## src/rtl/fft_stage_scheduler.sv

```systemverilog
// Address/control sequencer for an in-place radix-2 DIT FFT with ping-pong banks.
// Issues butterfly read/twiddle addresses per stage and replays them as write addresses after the BFU latency.
module fft_stage_scheduler #(
    parameter int ADDR_WIDTH  = 5,
    parameter int BFU_LATENCY = 2
) (
    input  logic                  clk,
    input  logic                  reset,
    input  logic                  start,
    output logic                  busy,
    output logic                  done,
    output logic [2:0]            stage,
    output logic                  rd_valid,
    output logic [ADDR_WIDTH-1:0] addr_A_read,
    output logic [ADDR_WIDTH-1:0] addr_B_read,
    output logic [ADDR_WIDTH-2:0] addr_Twiddle,
    output logic                  wr_en,
    output logic [ADDR_WIDTH-1:0] addr_A_write,
    output logic [ADDR_WIDTH-1:0] addr_B_write,
    output logic                  roW
);

    localparam int              BFW        = ADDR_WIDTH - 1;
    localparam logic [BFW-1:0]  BF_LAST    = '1;
    localparam logic [2:0]      STAGE_LAST = 3'(ADDR_WIDTH - 1);
    localparam logic [1:0]      DRAIN_LAST = 2'(BFU_LATENCY - 1);

    localparam logic [1:0] S_IDLE  = 2'd0;
    localparam logic [1:0] S_RUN   = 2'd1;
    localparam logic [1:0] S_DRAIN = 2'd2;
    localparam logic [1:0] S_FIN   = 2'd3;

    logic [1:0]            state_q, state_d;
    logic [BFW-1:0]        bf_q, bf_d;
    logic [2:0]            stage_q, stage_d;
    logic                  row_q, row_d;
    logic [1:0]            cnt_q, cnt_d;
    logic                  rd_valid_q, rd_valid_d;
    logic [ADDR_WIDTH-1:0] addr_a_q, addr_b_q;
    logic [BFW-1:0]        tw_q;

    logic [ADDR_WIDTH-1:0] span, bf_ext, a_calc, b_calc;
    logic [BFW-1:0]        mask_bf, tw_calc;

    always_comb begin
        state_d    = state_q;
        bf_d       = bf_q;
        stage_d    = stage_q;
        row_d      = row_q;
        cnt_d      = cnt_q;
        rd_valid_d = 1'b0;
        case (state_q)
            S_IDLE: begin
                if (start) begin
                    state_d    = S_RUN;
                    bf_d       = '0;
                    stage_d    = '0;
                    row_d      = 1'b0;
                    rd_valid_d = 1'b1;
                end
            end
            S_RUN: begin
                if (bf_q == BF_LAST) begin
                    state_d = S_DRAIN;
                    cnt_d   = '0;
                end else begin
                    bf_d       = bf_q + BFW'(1);
                    rd_valid_d = 1'b1;
                end
            end
            S_DRAIN: begin
                if (cnt_q == DRAIN_LAST) begin
                    if (stage_q == STAGE_LAST) begin
                        state_d = S_FIN;
                    end else begin
                        state_d    = S_RUN;
                        stage_d    = stage_q + 3'd1;
                        row_d      = ~row_q;
                        bf_d       = '0;
                        rd_valid_d = 1'b1;
                    end
                end else begin
                    cnt_d = cnt_q + 2'd1;
                end
            end
            default: state_d = S_IDLE;
        endcase
    end

    // Addresses are computed for the next butterfly so the registered outputs line up with rd_valid.
    always_comb begin
        span    = ADDR_WIDTH'(1) << stage_d;
        mask_bf = span[BFW-1:0] - BFW'(1);
        bf_ext  = {1'b0, bf_d};
        a_calc  = ((bf_ext >> stage_d) << (stage_d + 3'd1)) | {1'b0, bf_d & mask_bf};
        b_calc  = a_calc + span;
        tw_calc = (bf_d & mask_bf) << (STAGE_LAST - stage_d);
    end

    always_ff @(posedge clk or posedge reset) begin
        if (reset) begin
            state_q    <= S_IDLE;
            bf_q       <= '0;
            stage_q    <= '0;
            row_q      <= 1'b0;
            cnt_q      <= '0;
            rd_valid_q <= 1'b0;
            addr_a_q   <= '0;
            addr_b_q   <= '0;
            tw_q       <= '0;
        end else begin
            state_q    <= state_d;
            bf_q       <= bf_d;
            stage_q    <= stage_d;
            row_q      <= row_d;
            cnt_q      <= cnt_d;
            rd_valid_q <= rd_valid_d;
            if (rd_valid_d) begin
                addr_a_q <= a_calc;
                addr_b_q <= b_calc;
                tw_q     <= tw_calc;
            end
        end
    end

    // Write side: plain delay line of the read strobe and addresses, so held read addresses stay held here too.
    logic                  pipe_v_q [BFU_LATENCY];
    logic [ADDR_WIDTH-1:0] pipe_a_q [BFU_LATENCY];
    logic [ADDR_WIDTH-1:0] pipe_b_q [BFU_LATENCY];

    generate
        for (genvar gi = 0; gi < BFU_LATENCY; gi++) begin : g_pipe
            logic                  src_v;
            logic [ADDR_WIDTH-1:0] src_a, src_b;
            if (gi == 0) begin : g_head
                assign src_v = rd_valid_q;
                assign src_a = addr_a_q;
                assign src_b = addr_b_q;
            end else begin : g_tail
                assign src_v = pipe_v_q[gi-1];
                assign src_a = pipe_a_q[gi-1];
                assign src_b = pipe_b_q[gi-1];
            end
            always_ff @(posedge clk or posedge reset) begin
                if (reset) begin
                    pipe_v_q[gi] <= 1'b0;
                    pipe_a_q[gi] <= '0;
                    pipe_b_q[gi] <= '0;
                end else begin
                    pipe_v_q[gi] <= src_v;
                    pipe_a_q[gi] <= src_a;
                    pipe_b_q[gi] <= src_b;
                end
            end
        end
    endgenerate

    assign busy         = (state_q == S_RUN) || (state_q == S_DRAIN);
    assign done         = (state_q == S_FIN);
    assign stage        = stage_q;
    assign roW          = row_q;
    assign rd_valid     = rd_valid_q;
    assign addr_A_read  = addr_a_q;
    assign addr_B_read  = addr_b_q;
    assign addr_Twiddle = tw_q;
    assign wr_en        = pipe_v_q[BFU_LATENCY-1];
    assign addr_A_write = pipe_a_q[BFU_LATENCY-1];
    assign addr_B_write = pipe_b_q[BFU_LATENCY-1];

endmodule

```

## config.mk

```make
export PLATFORM = asap7
export DESIGN_NAME = fft_stage_scheduler
export DESIGN_NICKNAME = d
export VERILOG_FILES = /design/src/rtl/fft_stage_scheduler.sv
export SDC_FILE = /design/constraint.sdc
export NUM_CORES = 1
export LEC_CHECK = 0
export ABC_CLOCK_PERIOD_IN_PS = 195
export BUFFER_PORTS_ARGS = -buffer_cell BUFx4_ASAP7_75t_R
export CAP_MARGIN = 20
export CORE_ASPECT_RATIO = 0.75
export CORE_UTILIZATION = 40
export CORNER = BC
export CTS_CLUSTER_SIZE = 30
export DETAILED_ROUTE_END_ITERATION = 6
export PLACE_DENSITY = 0.73
export RECOVER_POWER = 100
export REMOVE_ABC_BUFFERS = 1
export SLEW_MARGIN = 20
export SYNTH_ARGS = -nofsm -noshare
export SYNTH_HDL_FRONTEND = slang
export SYNTH_SLANG_ARGS = --single-unit
```

## constraint.sdc

```tcl
# times in ps, capacitances in fF
create_clock -name clk -period 195 [get_ports clk]
set_input_delay 19.5 -clock clk [delete_from_list [all_inputs] [get_ports clk]]
set_output_delay 19.5 -clock clk [all_outputs]
set_load 2 [all_outputs]
```

Yosys cells after proc, flatten, opt, wreduce, memory -nomap -nowiden. Cells that the tools add are included.

Word-level logic and storage cells: 73. Input bits: 3. Output and inout bits: 32. Flip-flop bits (word level): 49.

Shift-type cells: 4. Bitwise gates (word level): 3. Mux-type cells: 26. Equality and inequality tests: 11. Reduce and logical (&&, ||, !) cells: 7. Add/sub/neg operators: 7.

Operators by type and width (number): two-way mux 4 bit (4); two-way mux 2 bit (6); one-hot mux 4 bit (3 select lines) (1); inequality test 2 bit (second input constant) (5); two-way mux 3 bit (3); two-way mux 1 bit (7); adder 3 x 1 -> 3 bit (second input constant) (2); one-hot mux 2 bit (3 select lines) (1); one-hot mux 3 bit (2 select lines) (1); AND reduction 3 bit (2); adder 5 bit (1); OR 5 x 4 -> 5 bit (1); left shift 1 x 3 -> 5 bit (first input constant) (1); left shift 5 x 3 -> 5 bit (1); >> shifter 4 x 3 -> 5 bit (1); adder 4 x 1 -> 4 bit (second input constant) (1); bitwise AND 4 bit (1); equality test 2 x 1 -> 1 bit (second input constant) (2); equality test 2 bit (second input constant) (2); equality test 4 bit (second input constant) (1); one-hot mux 2 bit (2 select lines) (1); AND reduction 4 bit (1); nonzero test 2 bit (2); left shift 4 x 3 -> 4 bit (1); other kinds (9) (9).

Logic depth before layout (Yosys ltp). Gate-level depths: netlist of the first run.

Depth after elaboration: 9. Mapped depth: 10. Depth with buffers taken out: 8.

Worst setup path after synthesis of the first run. No wires, ideal clock.

Path kind: register to register. Start point: reg cnt_q[0]. End point: reg addr_b_q[2] (netlist: addr_B_read[2]). Period minus slack after synthesis: 218.8 ps. Stages on the path, launching flop included: 10. Data required time: 189.7 ps. Slack: -23.8 ps. Arrival time: 213.5 ps. Setup time: 5.3 ps. Buffers on the path: 1. Cells stage by stage: DFFASRHQNx1 > INVx1 > OA211x2 > NAND2x1 > AO221x1 > BUFx3 > INVx4 > AO21x1 > AO32x1 > OA22x2.

Cells in the longest elaborated chain, start to end: 8. Elaborated cells on any way between the ends: 15. Classes of those cells: add/sub: 3; eq/ne: 1; shift: 3; mux: 6; bitwise: 2.

RTL lines: start: declaration (RTL line 37) `logic [1:0] cnt_q, cnt_d;`; start signal: assignment (RTL line 116) `cnt_q <= cnt_d;`; equality test 2 x 1 -> 1 bit * (RTL line 72) `if (cnt_q == DRAIN_LAST) begin`; two-way mux 3 bit * (RTL line 72); one-hot mux 3 bit (2 select lines) * (RTL line 52) `case (state_q)`; via stage_d[0] (RTL line 35) `logic [2:0] stage_q, stage_d;`; left shift 1 x 3 -> 5 bit (RTL line 92) `span = ADDR_WIDTH'(1) << stage_d;`; subtractor 4 x 1 -> 4 bit (RTL line 93) `mask_bf = span[BFW-1:0] - BFW'(1);`; bitwise AND 4 bit (RTL line 95) `a_calc = ((bf_ext >> stage_d) << (stage_d + 3'd1)) | {1'b0, bf_d & mask_bf};`; OR 5 x 4 -> 5 bit (RTL line 95); adder 5 bit * (RTL line 96) `b_calc = a_calc + span;`; end signal: assignment (RTL line 120) `addr_b_q <= b_calc;`; end: declaration (RTL line 39) `logic [ADDR_WIDTH-1:0] addr_a_q, addr_b_q;`.

The timed path passes the listed nets; every way through them passes the cells marked *. A chain may end at the register's enable or synchronous reset.

Worst setup path after layout of the first run.
Start point: reg state_q[1]. End point: reg addr_b_q[2] (netlist: addr_B_read[2]).

Cells in the longest elaborated chain, start to end: 7. Elaborated cells on any way between the ends: 14. Classes of those cells: add/sub: 3; eq/ne: 2; shift: 3; mux: 3; bitwise: 2; reduce/logical: 1.

RTL lines: start: declaration (RTL line 33) `logic [1:0] state_q, state_d;`; start signal: assignment (RTL line 112) `state_q <= state_d;`; equality test 2 bit or zero test 2 bit (tied branches) (RTL line 52); one-hot mux 3 bit (2 select lines) * (RTL line 52); via stage_d[0] (RTL line 35); left shift 1 x 3 -> 5 bit (RTL line 92); subtractor 4 x 1 -> 4 bit (RTL line 93); bitwise AND 4 bit (RTL line 95); OR 5 x 4 -> 5 bit (RTL line 95); adder 5 bit * (RTL line 96).

Marks and branches as above.

==> results of run 1 <==
==> what timing repair did <==
item                                    4_1_cts  5_1_grt
gates resized for setup                      13       10
setup buffers                                 8        5
endpoints found under the setup margin       15       17
pin swaps                                    12       19
hold buffers                                  0        0
cloned                                        0        1
==> power by group <==
group          switching, mW  total (mW)  internal (mW)  leakage [nW]
registers             0.0717       0.624          0.552          5.60
logic                  0.401       0.900          0.499          18.9
clock network          0.131       0.211         0.0801         0.609
==> per-stage QoR <==
stage,setup slack [ps],area [µm²],setup TNS (ps),hold WS (ps)
finish,-29.6,44.6,-358,11.5
global route,-34.7,44.6,-418,9.58
CTS,-29.8,43.6,-327,10.7
detailed placement,-25.8,41.5,-276,31.1
global placement,-26.7,41.5,-257,30.9
floorplan,-41.3,33.3,-415,30.8
==> layout by cell type (no fill, tap or decap), types with 7 or more instances in the layout <==
cell type	n
INVx1	50
TIEHIx1	49
BUFx4	33
AO21x1	10
AO32x1	7
BUFx6f	12
OA21x2	7
BUFx3	34
AND3x1	9
AND2x2	8
DFFASRHQNx1	49
==> worst min path at each step <==
stage	from	end	slack [ps]	depth (start not counted)
floorplan	g_pipe[1].src_a[0]	addr_A_write[0]	31	1
global placement	g_pipe[1].src_a[0]	addr_A_write[0]	31	1
detailed placement	g_pipe[1].src_b[3]	addr_B_write[3]	31	1
CTS	start	bf_q[1]	11	3
global route	start	bf_q[1]	10	3
finish	start	bf_q[1]	12	3
==> flip-flops by register name (all words and copies together), names as in the netlist, 2 cells and up <==
name and count:
addr_A_write 5, cnt_q 2, stage 3, g_pipe.src_a 5, bf_q 4, addr_B_write 5, state_q 2, g_pipe.src_b 5
addr_Twiddle 4, addr_B_read 5, addr_A_read 5
==> layout make-up <==
class / instances / area [µm²] / share of cell area, %
Inverter: 56 / 2.70 / 6.04
Tie cell: 49 / 2.14 / 4.80
Timing Repair inverter: 1 / 0.0583 / 0.131
Sequential cell: 49 / 18.6 / 41.6
Clock inverter: 2 / 0.204 / 0.457
Tap cell: 56 / 1.63 / 3.66
Timing Repair Buffer: 80 / 8.16 / 18.3
Multi-Input combinational cell: 95 / 10.6 / 23.7
Clock buffer: 6 / 0.598 / 1.34
==> per-layer routing <==
layer | vias up | wire (µm) | GRT usage (%)
M7 | - | 0 | 0
M6 | 0 | 0 | 0
M5 | 0 | 8 | 0.853
M4 | 20 | 60 | 2.42
M3 | 133 | 309 | 12.8
M2 | 1272 | 231 | 14.8
M1 | 871 | - | -
==> synthesized netlist by cell type (all sizes together) (3+ instances only) <==
cell and n:
AND3 11, INV 56, AO21 11, OR3 6
OR2 3, DFFASRHQN 49, AND2 12, AO32 8
BUF 9, OA22 4, NAND2 7, OA211 4
NOR2 7, OA21 7
==> kinds of logic (layout without fill, tap and decap cells) <==
| logic type | Yosys count | count (layout) | synth area share, % |
|---|---|---|---|
| compound gates | 44 | 44 | 16.2 |
| flops | 49 | 49 | 58.1 |
| buf+inv | 65 | 145 | 10.9 |
| other cells | 1 | 49 | 0.137 |
| simple gates | 51 | 51 | 14.7 |
==> worst min-delay path, delay by kind of cell <==
kind                   cells  cell delay, ps
buffers and inverters      1              16
AOI/OAI and AO/OA          2              35
==> flow_metrics.py, run 1 <==
metrics = {
    "status": {
        "status": "complete, but fails checks",
        "violations": "setup timing",
    },
    "worst_setup_path": {
        "worstRegToRegCells": 9,
        "timing.critical_path.buf_inv": 3,
        "critical_path.cell_chain": "BUFx3 -> INVx2 -> AND2x4 -> NAND2x2 -> AO221x2 -> INVx4 -> AO21x1 -> AO32x1 -> OA22x2",
        "r2r_start": "state_q[1]",
        "crit_required_ps": 225,
        "critical_path_class": "reg2reg",
        "timing.rr.end": "addr_B_read[2]",
        "crit_path_end_kind": "flop",
        "worstPathArrival_ps": 255,
        "critical_path.slowest_cell": "DFFASRHQNx1",
        "cp_max_fo": 8,
        "startpoint_type": "flop",
        "startpoint": "state_q[1]",
        "max_stage_delay_ps": 59,
        "endpoint": "addr_B_read[2]",
        "cp.depth": 9,
        "reg2reg_slack_ps": -30,
        "path_delay_family": "compound AO/OA/AOI/OAI gates",
    },
    "worst_hold_path": {
        "hold_class": "in2reg",
    },
    "place": {
        "io_buffers": 34,
        "gp_congestion": 0.528,
        "dp_cells": 372,
        "dp_hpwl_um": 449,
    },
    "cts": {
        "numCtsBuffers": 5,
        "cts_tree": "built",
        "cts_htree_levels": 2,
        "cts-root-buf": "BUFx2",
        "cts.sink_count": 49,
        "insertion_delay_ps": 43,
        "clk_pin_slew_worst_paths_ps": 36,
        "max-clock-path-buffers": 2,
    },
    "floorplan": {
        "num_io_pins": 35,
        "die_width_um": 12.3,
        "die_area_um2": 120,
        "core-area_um2": 77.6,
        "initial_core_util_pct": 41.2,
        "die_h_um": 9.75,
        "num_rows": 28,
    },
    "global_routing": {
        "grt_max_degree": 50,
        "grt_overflow": 0,
        "grt_pass1_wl_um": 1010,
        "grt_pass1_vias": 2185,
        "grt_use_total_pct": 6.32,
    },
    "routing": {
        "route.detailed.drc": 0,
        "drt-wirelength-per-cell_um": 1.55,
        "route.vias.total": 2296,
        "drt-total-wl_um": 609,
        "drt_iter0_markers": 35,
        "vias_per_cell": 5.83,
        "first_pass_iters": 4,
        "antenna_left": 0,
    },
    "synthesis": {
        "yosysWarningCount": 1,
        "yosysUniqueCellTypes": 39,
        "synth-main-ff-cell": "DFFASRHQNx1",
        "syn_inst": 210,
        "seq_area_frac_synth_pct": 58.1,
        "synthTopCellsByArea": "DFFASRHQNx1 58%, INVx1 6.8%, AND2x2 3.3%, AO32x1 2.9%, AND3x1 2.7%",
        "syn_area_um2": 32.0,
        "async_reset_ff_share_pct": 100,
        "ys_ff_latch": 49,
        "yosys.area.top_type": "DFFASRHQNx1",
        "avgSynthCellArea_um2": 0.152,
        "synth_top_area_share_pct": 58.1,
    },
    "finish": {
        "antenna-diode-count": 0,
        "drive_above_1_share_pct": 40.2,
        "fillers": 385,
        "fin_nets": 340,
        "instances_no_fill": 394,
        "area_growth_pct": 39.5,
        "final_core_util_pct": 57.5,
    },
    "sta": {
        "clock_skew_ps": 4.81,
        "period_minus_slack_ps": 225,
        "max_freq_ghz": 4.45,
        "maxSlewViolCount": 0,
        "period_share_pct": 115,
        "tightestPinTransition_ps": 161,
        "hold_viol_final": 0,
        "rsz0062_at_grt": "yes",
        "finalSetupViolCount": 15,
        "setup_ws_ps": -29.6,
        "maxSlewHeadroom_pct": 49.7,
    },
    "power": {
        "leakage_nw": 25.1,
        "finalPower_mw": 1.74,
        "power_density_nw_per_um2": 38900,
        "vdd_ir_drop_max_v": 0.0125,
    },
    "flow_run": {
        "drv_cap": 0,
    },
}
Power figures use the tool's default switching activity.
==> run 2, diff against run 1 <==
--- a/config.mk
+++ b/config.mk
@@ -5,15 +5,16 @@
 export SDC_FILE = /design/constraint.sdc
 export NUM_CORES = 1
 export LEC_CHECK = 0
+export ABC_AREA = 1
 export ABC_CLOCK_PERIOD_IN_PS = 195
 export BUFFER_PORTS_ARGS = -buffer_cell BUFx4_ASAP7_75t_R
 export CAP_MARGIN = 20
-export CORE_ASPECT_RATIO = 0.75
+export CORE_ASPECT_RATIO = 0.8
 export CORE_UTILIZATION = 40
 export CORNER = BC
 export CTS_CLUSTER_SIZE = 30
 export DETAILED_ROUTE_END_ITERATION = 6
-export PLACE_DENSITY = 0.73
+export PLACE_DENSITY = 0.72
 export RECOVER_POWER = 100
 export REMOVE_ABC_BUFFERS = 1
 export SLEW_MARGIN = 20
==> flow_metrics.py, run 2 <==
metrics = {
    "routing": {
        "first_pass_iters": 3,
        "route.detailed.drc": 0,
        "drt-total-wl_um": 698,
        "vias_per_cell": 5.48,
        "drt-wirelength-per-cell_um": 1.42,
        "antenna_left": 0,
        "route.vias.total": 2689,
        "drt_iter0_markers": 99,
    },
    "cts": {
        "numCtsBuffers": 5,
        "cts_htree_levels": 2,
        "max-clock-path-buffers": 2,
        "clk_pin_slew_worst_paths_ps": 23,
        "cts.sink_count": 49,
        "insertion_delay_ps": 44,
        "cts-root-buf": "BUFx4",
        "cts_hold_buf": 0,
        "cts_tree": "built",
    },
    "synthesis": {
        "avgSynthCellArea_um2": 0.141,
        "yosys-top-cells-count": "65 x INVx1, 49 x DFFASRHQNx1, 29 x NAND2x1, 21 x AOI21x1, 19 x NOR2x1",
        "syn_inst": 263,
        "ys_ff_latch": 49,
        "synth-main-ff-cell": "DFFASRHQNx1",
        "synthTopCellsByArea": "DFFASRHQNx1 50%, INVx1 7.6%, NAND2x1 6.8%, AOI21x1 6.6%, OAI21x1 4.7%",
        "synth.most_common_cell": "INVx1",
        "async_reset_ff_share_pct": 100,
        "yosysUniqueCellTypes": 30,
        "yosys.area.top_type": "DFFASRHQNx1",
        "yosysWarningCount": 1,
        "synth_top_area_share_pct": 49.9,
        "seq_area_frac_synth_pct": 49.9,
        "syn_area_um2": 37.2,
    },
    "floorplan": {
        "die_width_um": 12.8,
        "core-area_um2": 89.9,
        "die_area_um2": 136,
        "initial_core_util_pct": 41.4,
        "num_io_pins": 35,
        "die_h_um": 10.6,
        "num_rows": 31,
    },
    "sta": {
        "max_freq_ghz": 4.13,
        "finalSetupViolCount": 19,
        "tightestPinTransition_ps": 165,
        "maxSlewHeadroom_pct": 48.5,
        "period_share_pct": 124,
        "setup_ws_ps": -47.2,
        "rsz0062_at_grt": "yes",
        "hold_viol_final": 0,
        "maxSlewViolCount": 0,
        "whs_ps": 21.6,
        "clock_skew_ps": 3.17,
        "period_minus_slack_ps": 242,
    },
    "worst_setup_path": {
        "critical_path.slowest_cell": "DFFASRHQNx1",
        "reg2reg_slack_ps": -47,
        "max_stage_delay_ps": 45,
        "crit_required_ps": 226,
        "cp_common_cell": "OAI21x1",
        "worstPathArrival_ps": 273,
        "crit_path_end_kind": "flop",
        "cp_max_fo": 4,
        "startpoint_type": "flop",
        "critical_path_class": "reg2reg",
        "critical_path.cell_chain": "BUFx6f -> INVx4 -> NAND2x2 -> BUFx3 -> OAI21x1 -> OAI21x1 -> BUFx3 -> NAND2x2 -> NOR2x1 -> NOR2x1 -> AOI21x1 -> NAND2x1 -> NAND2x1 -> AOI21x1 -> OAI21x1",
    },
    "place": {
        "io_buffers": 34,
        "dp_hpwl_um": 553,
        "dp_cells": 473,
        "dp_slack_ps": -50.5,
        "gp_congestion": 0.529,
    },
    "power": {
        "power_density_nw_per_um2": 42800,
        "leakage_nw": 29.6,
        "vdd_ir_drop_max_v": 0.0144,
    },
    "finish": {
        "drive_above_1_share_pct": 38.5,
        "final_core_util_pct": 59.2,
        "final_cell_mix": "70 x BUFx3, 63 x INVx1, 49 x DFFASRHQNx1, 49 x TIEHIx1, 38 x BUFx4",
        "antenna-diode-count": 0,
        "final_common_cell": "BUFx3",
        "instances_no_fill": 491,
        "fin_nets": 431,
        "area_growth_pct": 43.1,
    },
    "status": {
        "violations": "setup timing",
        "status": "complete, but fails checks",
    },
    "global_routing": {
        "grt_max_degree": 50,
        "grt_pass1_wl_um": 1180,
        "grt_overflow": 0,
        "grt_pass1_vias": 2649,
        "grt_use_total_pct": 6.71,
    },
    "worst_hold_path": {
        "hold_class": "in2reg",
    },
    "flow_run": {
        "drv_cap": 0,
    },
}
==> run 2: power by group <==
| part | switching (mW) | internal, mW |
|---|---|---|
| registers | 0.0533 | 0.504 |
| clock network | 0.134 | 0.105 |
| logic | 0.769 | 0.716 |
| total | 0.956 | 1.32 |
==> run 2: layer usage <==
layer	share of wire (%)	global-route usage, %	vias to the layer above	wire [µm]
M6	0	0	0	0
M3	50	13.2	91	347
M2	42	15.7	1495	291
M4	5.7	1.81	21	40
M7	0	0	-	0
M5	2.7	2.08	0	19
M1	-	-	1082	-
==> run 2: final timing paths <==
path,from,end,depth (start not counted)
worst max-delay path,state_q[1],addr_A_read[1],15
worst min-delay path,start,state_q[0],3
worst max register to register,state_q[1],addr_A_read[1],15
worst min register to register,g_pipe[1].src_b[0],addr_B_write[0],1
max in group asynchronous,reset,stage[1],3
min in group asynchronous,reset,wr_en,3
==> run 2: critical path: cells and delay by family (launching register included) <==
kind | cells | cell delay (ps)
compound gates | 5 | 58
flops | 1 | 45
buf+inv | 4 | 57
simple gates | 6 | 64
==> run 2: cell type report <==
type,instances,area (µm²)
Inverter,72,3.41
Timing Repair Buffer,113,10.7
Clock buffer,6,0.744
Multi-Input combinational cell,138,15.5
Tap cell,62,1.81
Sequential cell,49,18.6
Tie cell,49,2.14
Clock inverter,2,0.394
Fill cell,468,36.7
==> run 2: metrics by stage <==
| step | instance area, µm² | setup TNS (ps) | total power [mW] |
|---|---|---|---|
| 4_1_cts | 52.8 | -561 | 2.29 |
| 3_3_place_gp | 50.5 | -576 | 1.98 |
| 6_report | 53.2 | -594 | 2.28 |
| 2_1_floorplan | 39.0 | -862 | 1.40 |
| 3_5_place_dp | 50.5 | -612 | 1.99 |
| 5_1_grt | 53.2 | -761 | 2.37 |
==> run 2: cells by family after synthesis <==
kind of cell / Yosys count / synth area share [%]
AO/OA/AOI/OAI: 60 / 18.9
flip-flops: 49 / 49.9
buffers and inverters: 75 / 9.87
other: 1 / 0.118
AND/OR/NAND/NOR: 76 / 20.3
XOR/XNOR: 2 / 0.862
==> run 2: what timing repair did <==
action                                  4_1_cts  5_1_grt
setup buffers                                 6        4
gates resized for setup                      13        2
pin swaps                                    22       13
endpoints found under the setup margin       20       21
==> run 3, diff against run 2 <==
--- a/config.mk
+++ b/config.mk
@@ -9,14 +9,13 @@
 export ABC_CLOCK_PERIOD_IN_PS = 195
 export BUFFER_PORTS_ARGS = -buffer_cell BUFx4_ASAP7_75t_R
 export CAP_MARGIN = 20
-export CORE_ASPECT_RATIO = 0.8
+export CORE_ASPECT_RATIO = 1.4
 export CORE_UTILIZATION = 40
 export CORNER = BC
 export CTS_CLUSTER_SIZE = 30
 export DETAILED_ROUTE_END_ITERATION = 6
 export PLACE_DENSITY = 0.72
 export RECOVER_POWER = 100
-export REMOVE_ABC_BUFFERS = 1
 export SLEW_MARGIN = 20
 export SYNTH_ARGS = -nofsm -noshare
 export SYNTH_HDL_FRONTEND = slang
==> flow_metrics.py, run 3 (synthesis results as in run 2) <==
metrics = {
    "cts": {
        "cts.sink_count": 49,
        "numCtsBuffers": 5,
        "clk_pin_slew_worst_paths_ps": 22,
        "insertion_delay_ps": 44,
        "cts-root-buf": "BUFx4",
        "cts_htree_levels": 2,
        "max-clock-path-buffers": 2,
        "cts_tree": "built",
    },
    "sta": {
        "hold_viol_final": 0,
        "max_freq_ghz": 4.05,
        "maxSlewViolCount": 0,
        "finalSetupViolCount": 21,
        "setup_ws_ps": -51.9,
        "clock_skew_ps": 2.99,
        "maxSlewHeadroom_pct": 67.3,
        "rsz0062_at_grt": "yes",
        "period_share_pct": 127,
        "whs_ps": 13.5,
        "tightestPinTransition_ps": 105,
        "period_minus_slack_ps": 247,
    },
    "finish": {
        "final_common_cell": "BUFx3",
        "fillers": 456,
        "antenna-diode-count": 0,
        "final_cell_mix": "62 x BUFx3, 59 x INVx1, 49 x DFFASRHQNx1, 49 x TIEHIx1, 38 x BUFx4",
        "drive_above_1_share_pct": 39.3,
        "area_growth_pct": 46.0,
        "register_area_um2": 18.6,
        "fin_nets": 432,
        "multi_input_area_um2": 15.5,
    },
    "status": {
        "violations": "setup timing",
        "status": "complete, but fails checks",
    },
    "global_routing": {
        "grt_overflow": 0,
        "grt_pass1_vias": 2615,
        "grt_max_degree": 33,
        "grt_use_total_pct": 6.73,
        "grt_pass1_wl_um": 1160,
    },
    "routing": {
        "first_pass_iters": 4,
        "wl_m4_um": 39,
        "route.vias.total": 2742,
        "route.detailed.drc": 0,
        "m2Wirelength_um": 230,
        "drt_iter0_markers": 64,
        "antenna_left": 0,
        "drt-wirelength-per-cell_um": 1.39,
        "wl_m3_um": 410,
        "drt-total-wl_um": 711,
        "vias_per_cell": 5.36,
    },
    "floorplan": {
        "die_area_um2": 136,
        "core-area_um2": 89.7,
        "die_width_um": 10.2,
        "die_h_um": 13.4,
        "initial_core_util_pct": 41.5,
        "num_rows": 41,
        "num_io_pins": 35,
    },
    "worst_setup_path": {
        "crit_path_end_kind": "flop",
        "crit_required_ps": 235,
        "startpoint_type": "flop",
        "worstPathArrival_ps": 287,
        "worstRegToRegCells": 14,
        "critical_path_class": "reg2reg",
        "cp_max_fo": 7,
    },
    "power": {
        "power_density_nw_per_um2": 43500,
        "finalPower_mw": 2.36,
        "vdd_ir_drop_max_v": 0.00991,
        "leakage_nw": 30.7,
    },
    "place": {
        "gp_congestion": 0.534,
        "dp_hpwl_um": 576,
        "io_buffers": 34,
    },
    "worst_hold_path": {
        "hold_class": "in2async",
    },
    "flow_run": {
        "drv_cap": 0,
    },
}
## run 3: cell count changes in the layout (fill, tap and decap cells not counted), moves of 2 or more
cell    change
BUFx6f     +10
INVx1       -4
AND2x2      -2
INVx2       +2
BUFx4f      -2
BUFx3       -8
INVx5       +3
AND2x4      +2
## run 3: power breakdown
| group | switching (mW) | internal (mW) |
|---|---|---|
| clock | 0.130 | 0.0936 |
| combinational | 0.791 | 0.781 |
| sequential | 0.0626 | 0.504 |
## run 3: path summary, 6_finish.rpt
kind	slack [ps]	end	from
max	-52	addr_B_read[3]	state_q[0]
min	13	addr_A_write[3]	reset
max reg2reg	-52	addr_B_read[3]	state_q[0]
min reg2reg	29	addr_A_write[1]	g_pipe[1].src_a[1]
max in group asynchronous	145	state_q[0]	reset
min in group clk	17	stage[1]	start
## run 3: worst max-delay path, stage by stage, from the launching register on
cell and delay, ps:
DFFASRHQNx1 58, INVx3 12, BUFx6f 15, AOI21x1 10, OAI21x1 13, NAND2x2 25, NOR2x2 20, INVx4 9
NOR2x2 8, NOR2x2 10, AOI21x1 13, NAND2x2 13, AOI21x1 9, OAI21x1 15, NAND2x1 8
## run 3: per-stage QoR
stage | cell area, µm² | setup TNS (ps) | std cells | setup slack, ps | utilization, %
final | 54.3 | -663 | 512 | -51.9 | 60.6
after global routing | 54.3 | -803 | 512 | -61.9 | 60.6
after CTS | 52.9 | -632 | 506 | -49.4 | 58.9
after detailed placement | 50.7 | -615 | 489 | -51.8 | 56.6
after global placement | 50.7 | -576 | 489 | -48.6 | 56.6
after floorplan | 39.3 | -773 | 311 | -66.5 | -
## run 3: layout make-up
| class | instances | area share [%] |
|---|---|---|
| Clock buffer | 6 | 1.26 |
| Multi-Input combinational cell | 138 | 28.5 |
| Tie cell | 49 | 3.95 |
| Timing Repair Buffer | 114 | 20.8 |
| Inverter | 72 | 6.52 |
| Sequential cell | 49 | 34.2 |
| Clock inverter | 2 | 0.376 |
| Tap cell | 82 | 4.40 |
## run 3: routing by layer
layer  vias to the layer above  GRT usage [%]  share of wire, %
M7                           -              0                 0
M6                           0              0                 0
M5                           0           2.46               4.4
M4                          31           1.56               5.5
M3                         101           15.7                58
M2                        1526           12.8                32
M1                        1084              -                 -
## run 3: what timing repair did
item,CTS,global route
endpoints found under the setup margin,22,22
hold endpoints to repair,14,0
setup buffers,8,7
resized for setup,11,24
hold buffers,1,0
pin swaps,10,24
